### src/rtl/seq_pkg.sv
// Shared types and ctrl_addr field layout for the micro_sequencer block.
package seq_pkg;
    typedef enum logic [1:0] {
        S_RUN  = 2'd0,
        S_HALT = 2'd1,
        S_PROG = 2'd2
    } seq_state_e;

    localparam int STEP_W   = 3;
    localparam int ADDR_W   = 9;
    localparam int FLAG_LSB = 7;
    localparam int OP_LSB   = 3;
    localparam int STEP_LSB = 0;

    function automatic logic [ADDR_W-1:0] make_addr(input logic [1:0] flags,
                                                    input logic [3:0] opcode,
                                                    input logic [STEP_W-1:0] step);
        logic [ADDR_W-1:0] a;
        a = '0;
        a[FLAG_LSB +: 2]      = flags;
        a[OP_LSB +: 4]        = opcode;
        a[STEP_LSB +: STEP_W] = step;
        return a;
    endfunction
endpackage

### src/rtl/micro_sequencer_step_counter.sv
// Microstep counter: clear beats increment; wrap marks the last legal step.
module step_counter
    import seq_pkg::*;
#(
    parameter int MAX_STEP = 5
) (
    input  logic              clk,
    input  logic              rst_n,
    input  logic              inc,
    input  logic              clr,
    output logic [STEP_W-1:0] step,
    output logic              wrap
);
    assign wrap = (step == STEP_W'(MAX_STEP - 1));

    always_ff @(posedge clk or negedge rst_n) begin
        if (!rst_n)   step <= '0;
        else if (clr) step <= '0;
        else if (inc) step <= step + STEP_W'(1);
    end
endmodule

### src/rtl/micro_sequencer.sv
// Microstep sequencer: RUN/HALT/PROG FSM, latched flags, retired-instruction count.
// Optional SINGLE_STEP_EN adds step_mode/step_req for manual microstep advance.
module micro_sequencer
    import seq_pkg::*;
#(
    parameter int MAX_STEP = 5,
    parameter int CNT_W    = 8
) (
    input  logic              clk,
    input  logic              rst_n,
    input  logic              pmode,
    input  logic [3:0]        opcode,
    input  logic              cf_in,
    input  logic              zf_in,
    input  logic              flags_we,
    input  logic              halt_req,
    input  logic              end_instr,
`ifdef SINGLE_STEP_EN
    input  logic              step_mode,
    input  logic              step_req,
`endif
    output logic [ADDR_W-1:0] ctrl_addr,
    output logic [STEP_W-1:0] step,
    output logic              cw_en,
    output logic              prog_active,
    output logic              halted,
    output logic              pc_clr,
    output logic              instr_done,
    output logic [CNT_W-1:0]  instr_count
);
    seq_state_e state, state_d;
    logic [1:0] flags;
    logic       inc, clr, wrap, retire, flags_ld, flags_clr, pc_clr_d;
    logic       run_go;

`ifdef SINGLE_STEP_EN
    // One-register edge detect; in step mode only the rising-edge cycle may execute.
    logic req_q;
    always_ff @(posedge clk or negedge rst_n) begin
        if (!rst_n) req_q <= 1'b0;
        else        req_q <= step_req;
    end
    assign run_go = step_mode ? (step_req & ~req_q) : 1'b1;
`else
    assign run_go = 1'b1;
`endif

    step_counter #(.MAX_STEP(MAX_STEP)) u_step (
        .clk   (clk),
        .rst_n (rst_n),
        .inc   (inc),
        .clr   (clr),
        .step  (step),
        .wrap  (wrap)
    );

    assign cw_en       = (state == S_RUN) && run_go;
    assign halted      = (state == S_HALT);
    assign prog_active = (state == S_PROG);
    assign ctrl_addr   = make_addr(flags, opcode, step);

    always_ff @(posedge clk or negedge rst_n) begin
        if (!rst_n) state <= S_RUN;
        else        state <= state_d;
    end

    always_comb begin
        state_d   = state;
        inc       = 1'b0;
        clr       = 1'b0;
        retire    = 1'b0;
        flags_ld  = 1'b0;
        flags_clr = 1'b0;
        pc_clr_d  = 1'b0;
        if (pmode) begin
            // Abandon whatever was in flight; nothing retires.
            state_d = S_PROG;
            clr     = 1'b1;
        end else begin
            case (state)
                S_RUN: begin
                    if (cw_en) begin
                        flags_ld = flags_we;
                        if (halt_req) begin
                            state_d = S_HALT;
                        end else if (end_instr || wrap) begin
                            clr    = 1'b1;
                            retire = 1'b1;
                        end else begin
                            inc = 1'b1;
                        end
                    end
                end
                S_PROG: begin
                    state_d   = S_RUN;
                    clr       = 1'b1;
                    flags_clr = 1'b1;
                    pc_clr_d  = 1'b1;
                end
                default: ;
            endcase
        end
    end

    always_ff @(posedge clk or negedge rst_n) begin
        if (!rst_n) begin
            flags       <= 2'b00;
            pc_clr      <= 1'b0;
            instr_done  <= 1'b0;
            instr_count <= '0;
        end else begin
            pc_clr     <= pc_clr_d;
            instr_done <= retire;
            if (flags_clr)     flags <= 2'b00;
            else if (flags_ld) flags <= {cf_in, zf_in};
            if (retire)        instr_count <= instr_count + CNT_W'(1);
        end
    end
endmodule

### config.mk
export PLATFORM = ihp-sg13g2
export DESIGN_NAME = micro_sequencer
export DESIGN_NICKNAME = d
export VERILOG_FILES = /design/src/rtl/seq_pkg.sv /design/src/rtl/micro_sequencer_step_counter.sv /design/src/rtl/micro_sequencer.sv
export SDC_FILE = /design/constraint.sdc
export NUM_CORES = 1
export LEC_CHECK = 0
export BUFFER_PORTS_ARGS = -buffer_cell sg13g2_buf_1
export CORE_AREA = 18 18 81 84
export DETAILED_ROUTE_END_ITERATION = 8
export DIE_AREA = 0 0 99 102
export PLACE_DENSITY_LB_ADDON = 0.12
export SLEW_MARGIN = 20
export SYNTH_ARGS = -nofsm -noshare
export SYNTH_HDL_FRONTEND = slang
export SYNTH_SLANG_ARGS = --single-unit
### constraint.sdc
create_clock -name clk -period 0.94 [get_ports clk]
set_input_delay 0.047 -clock clk [delete_from_list [all_inputs] [get_ports clk]]
set_output_delay 0.047 -clock clk [all_outputs]
set_load 0.005 [all_outputs]
==> Yosys cells after proc, flatten, opt, wreduce, memory -nomap -nowiden <==
Index checks and enable logic that the tools add are counted.
{ "classes": {"addsub": 2, "eq_ne": 4, "muxes": 21, "reduce_logical": 6} }
{ "ops": {"columns": ["cell", "count"], "rows": [
  ["2-to-1 mux 1 bit", 13],
  ["adder 8 x 1 -> 8 bit, second input constant", 1],
  ["2-to-1 mux 2 bit", 4],
  ["2-to-1 mux 3 bit", 2],
  ["case mux 2 bit (2 select lines)", 1],
  ["nonzero test 2 bit", 2],
  ["adder 3 x 1 -> 3 bit, second input constant", 1],
  ["equality test 3 bit, second input constant", 1],
  ["!= test 3 bit, second input constant", 1],
  ["nonzero test 3 bit", 1],
  ["equality test 2 x 1 -> 1 bit, second input constant", 1],
  ["equality test 2 bit, second input constant", 1],
  ["zero test 2 bit", 1],
  ["case mux 1 bit (2 select lines)", 1],
  ["AND reduction 2 bit", 1],
  ["logical OR 1 bit", 1]
]} }
{ "word_totals": {"reg_bits": 17, "inputBits": 12, "elab_cells": 39} }

==> Logic depth before layout (Yosys ltp) <==
{ "depth": {"ltp_word": 8, "ltp_mapped": 5, "ltp_nobuf": 4} }

==> By module <==
A second synthesis with hierarchy kept.
{ "unflattened": {"hier_cells": 77, "hier_area_um2": 1420.6} }
{ "modules_own_cells": {"columns": ["mod", "n_inst", "cells_each", "area_each_um2", "seq_area_each_um2"], "rows": [
  ["micro_sequencer", 1, 64, 1177.5, 685.8],
  ["step_counter", 1, 13, 243.1, 147.0]
]} }

==> Worst setup path before layout <==
Ideal clock, no wire load.
{ "synth_path": {"path_kind": "reg-to-reg", "start": "reg instr_count[0]", "end": "reg instr_count[7]", "setup_ns": 0.122, "arrival_time_ns": 0.738, "t_required_ns": 0.818, "path_slack_ns": 0.079, "path_stages_with_launch": 5, "period_less_slack_ns": 0.861, "path_cell_list": "dfrbpq_1 > and4_1 > and2_1 > nand4_1 > xnor2_1"} }
{ "synth_via": {"elab_chain_cells": 1} }
{ "synth_lines": {"columns": ["item", "line_no", "rtl"], "rows": [
  ["start: declaration", "micro_sequencer.sv:29", "output logic [CNT_W-1:0] instr_count"],
  ["start signal: assignment", "micro_sequencer.sv:116", "if (retire) instr_count <= instr_count + CNT_W'(1);"],
  ["adder 8 x 1 -> 8 bit", "micro_sequencer.sv:116", null]
]} }
No other way between the ends.
A chain may end at the register's enable or synchronous reset.

==> Worst setup path after layout <==
{ "layout_path": {"start": "reg state[0]", "end": "reg instr_count[2]"} }
{ "layout_via": {"elab_chain_cells": 3} }
{ "layout_lines": {"columns": ["item", "line_no", "rtl"], "rows": [
  ["start: declaration", "micro_sequencer.sv:31", "seq_state_e state, state_d;"],
  ["start signal: assignment", "micro_sequencer.sv:64", "else state <= state_d;"],
  ["zero test 2 bit", "micro_sequencer.sv:57, micro_sequencer.sv:80", null],
  ["2-to-1 mux 1 bit", "micro_sequencer.sv:80", "case (state)"],
  ["2-to-1 mux 1 bit", "micro_sequencer.sv:75", "if (pmode) begin"]
]} }
No other way between the ends.

==> impl_metrics.tcl <==
set metrics [dict create \
    run_status "complete, no violations" \
    period_needed_ns 0.862 \
    rr_startpoint "state[0]$_DFFE_PN0P_" \
    yosys_warnings 1 \
    initial_utilization_pct 38.1 \
    start_kind "flip-flop" \
    final_nets 135 \
    numCtsBuffers 5 \
    syn_area_mm2 0.00153 \
    clockRootBuffer "buf_2" \
    drtIter0Drc 25 \
    max_stage_delay_ns 0.19 \
    rsz0062_at_grt "no" \
    grt_use_total_pct 4.24 \
    synth_fp_nets 95 \
    tightest_slew_ns 0.227 \
    syn_area_per_cell_um2 18.4 \
    synth_cell_types 28 \
    route.metal4.wl_um 7 \
    ant_nets 0 \
    synth_most_common_cell "dfrbpq_1" \
    die_h_um 102 \
    core_area_mm2 0.00401 \
    synth_cells 83 \
    port_buffers 28 \
    cts_sinks 17 \
    via_per_inst 5.43 \
    yosys-top-cells-area "dfrbpq_1 (54%), xnor2_1 (5.7%), buf_1 (3.3%)" \
    hold_buffers 0 \
    setup_tns_ns 0 \
    synth_ff_type "dfrbpq_1" \
    die_area_mm2 0.0101 \
    crit_family "simple AND/OR/NAND/NOR gates" \
    tritoncts "built" \
    netlist_top_cells_count "dfrbpq_1 (17), buf_1 (7), xnor2_1 (6)" \
    fin_ws_ns 0.0778 \
    timing_hold_violations_final 0 \
    cts_buffer_depth 2 \
    relSlewSlack_pct 91.0 \
    insertion_delay_ns 0.18 \
    ir_worst_vdd_mv 3.11 \
    fillCellCount 255 \
    powerDensity_mw_per_mm2 899 \
    leakage_nw 142 \
    power_mw 1.63 \
    wl_mm 2.83 \
    dp_slack_ns 0.0478 \
    path_clk_slew_ns 0.06 \
    post-route-util_pct 45.2 \
    drv_fanout 0 \
    vias 673 \
    fmax_mhz 1160 \
    diodes 0 \
    final_layout_size_suffix_gt1_share_pct 11.3 \
    antenna_found_initial 0 \
    grt_max_degree 9 \
    gp_congestion 0.484 \
    cp_num_buf_inv 0 \
    io_pins 37 \
    setup_viol 0 \
    maxCapViolCount 0 \
    endpoint_kind "flip-flop" \
    slew_viol_final 0 \
    ys_ff_latch 17 \
    grt_pass1_vias 760 \
    dp_hpwl_mm 2.28 \
    synth_top_area_share_pct 54.5 \
    critPathArrivalTime_ns 0.93 \
    startpoint "state[0]$_DFFE_PN0P_" \
    drt_first_pass_iters 4 \
    clock_skew_ns 0.00505 \
    die_x_um 99 \
    grt_pass1_wl_mm 4.67 \
    min_path_type "in -> async" \
    drt-metal2-wl_mm 1.58 \
    ys_seq_area_share_pct 54.5 \
    crit_slowest_cell "dfrbpq_1" \
    crit_required_ns 1.01 \
    wl_per_cell_um 22.8 \
    syn_to_final_growth_pct 18.4 \
    metal3WireLength_mm 1.24 \
    rows 17 \
    crit_type "reg -> reg" \
    remaining_drc_errors 0 \
    min_period_over_period_pct 91.7 \
    worstPathMaxFanout 7 \
    grt-ovfl-total 0 \
    nWellTaps 0 \
    crit_chain "or2_2, nor2_2, nand4_1, xnor2_1" \
    htreeDepth 2 \
    synth_largest_area_cell "dfrbpq_1" \
]
## where the power goes
group          internal (mW)  total, mW  switching [mW]
sequential              1.09       1.12          0.0275
clock                  0.115      0.275           0.160
combinational          0.101      0.234           0.133
total                   1.31       1.63           0.320
## logic make-up (layout without fill, tap and decap cells)
logic type,count (synthesis),after routing,share of synthesized area [%]
AO/OA/AOI/OAI,14,14,10.4
AND/OR/NAND/NOR,31,31,19.5
buffers and inverters,13,54,8.07
flip-flops,17,17,54.5
XOR/XNOR,8,8,7.59
## metrics by stage
step | hold WS (ns) | area (um^2) | instances
finish | 0.0599 | 1810 | 124
global route | 0.0511 | 1810 | 124
CTS | 0.0580 | 1790 | 124
detailed placement | 0.0940 | 1730 | 116
global placement | 0.0940 | 1730 | 116
floorplan | 0.0997 | 1530 | 83
## final cells by class
cell class / instances / area (um^2) / share of cell area, %
clock buffer: 5 / 45.4 / 2.51
clock inverter: 3 / 16.3 / 0.902
multi-input combinational: 53 / 590 / 32.6
sequential: 17 / 835 / 46.1
inverter: 5 / 27.2 / 1.50
timing repair buffer: 41 / 298 / 16.4
## per-layer routing
| metal | vias up | GRT usage [%] | part of all wire [%] |
|---|---|---|---|
| Metal1 | 369 | - | - |
| Metal2 | 298 | 10.4 | 56 |
| Metal5 | - | 0 | 0 |
| Metal3 | 6 | 6.91 | 44 |
| Metal4 | 0 | 0 | 0.25 |
## final timing paths
check                           depth (start not counted)                         end  slack (ns)
max in group asynchronous                               2  instr_count[4]$_DFFE_PN0P_        0.59
worst max-delay path                                    4  instr_count[2]$_DFFE_PN0P_        0.08
worst min-delay path                                    1  u_step.step[1]$_DFFE_PN0P_        0.06
min in group clk                                        3        flags[0]$_DFFE_PN0P_        0.07
worst max register to register                          4  instr_count[2]$_DFFE_PN0P_        0.08
worst min register to register                          1  instr_count[7]$_DFFE_PN0P_        0.28
## layout by cell type (no fill, tap or decap), types with 3 or more instances in the layout
cell	n
xnor2_1	6
o21ai_1	4
and2_1	3
dfrbpq_1	16
buf_1	41
nand4_1	3
inv_1	8
nand3_1	4
buf_2	5
nand2_1	3
nor2_1	4
## sequential cells by signal (all words and copies together), names as in the netlist
register     cells
flags            2
instr_count      8
instr_done       1
pc_clr           1
state            2
u_step.step      3
## repair_timing
action / 4_1_cts / 5_1_grt
setup buffers: 0 / 0
endpoints found under the hold margin: 0 / 0
gates resized for setup: 0 / 4
setup endpoints to repair: 0 / 4
(Power assumes the default switching activity.)
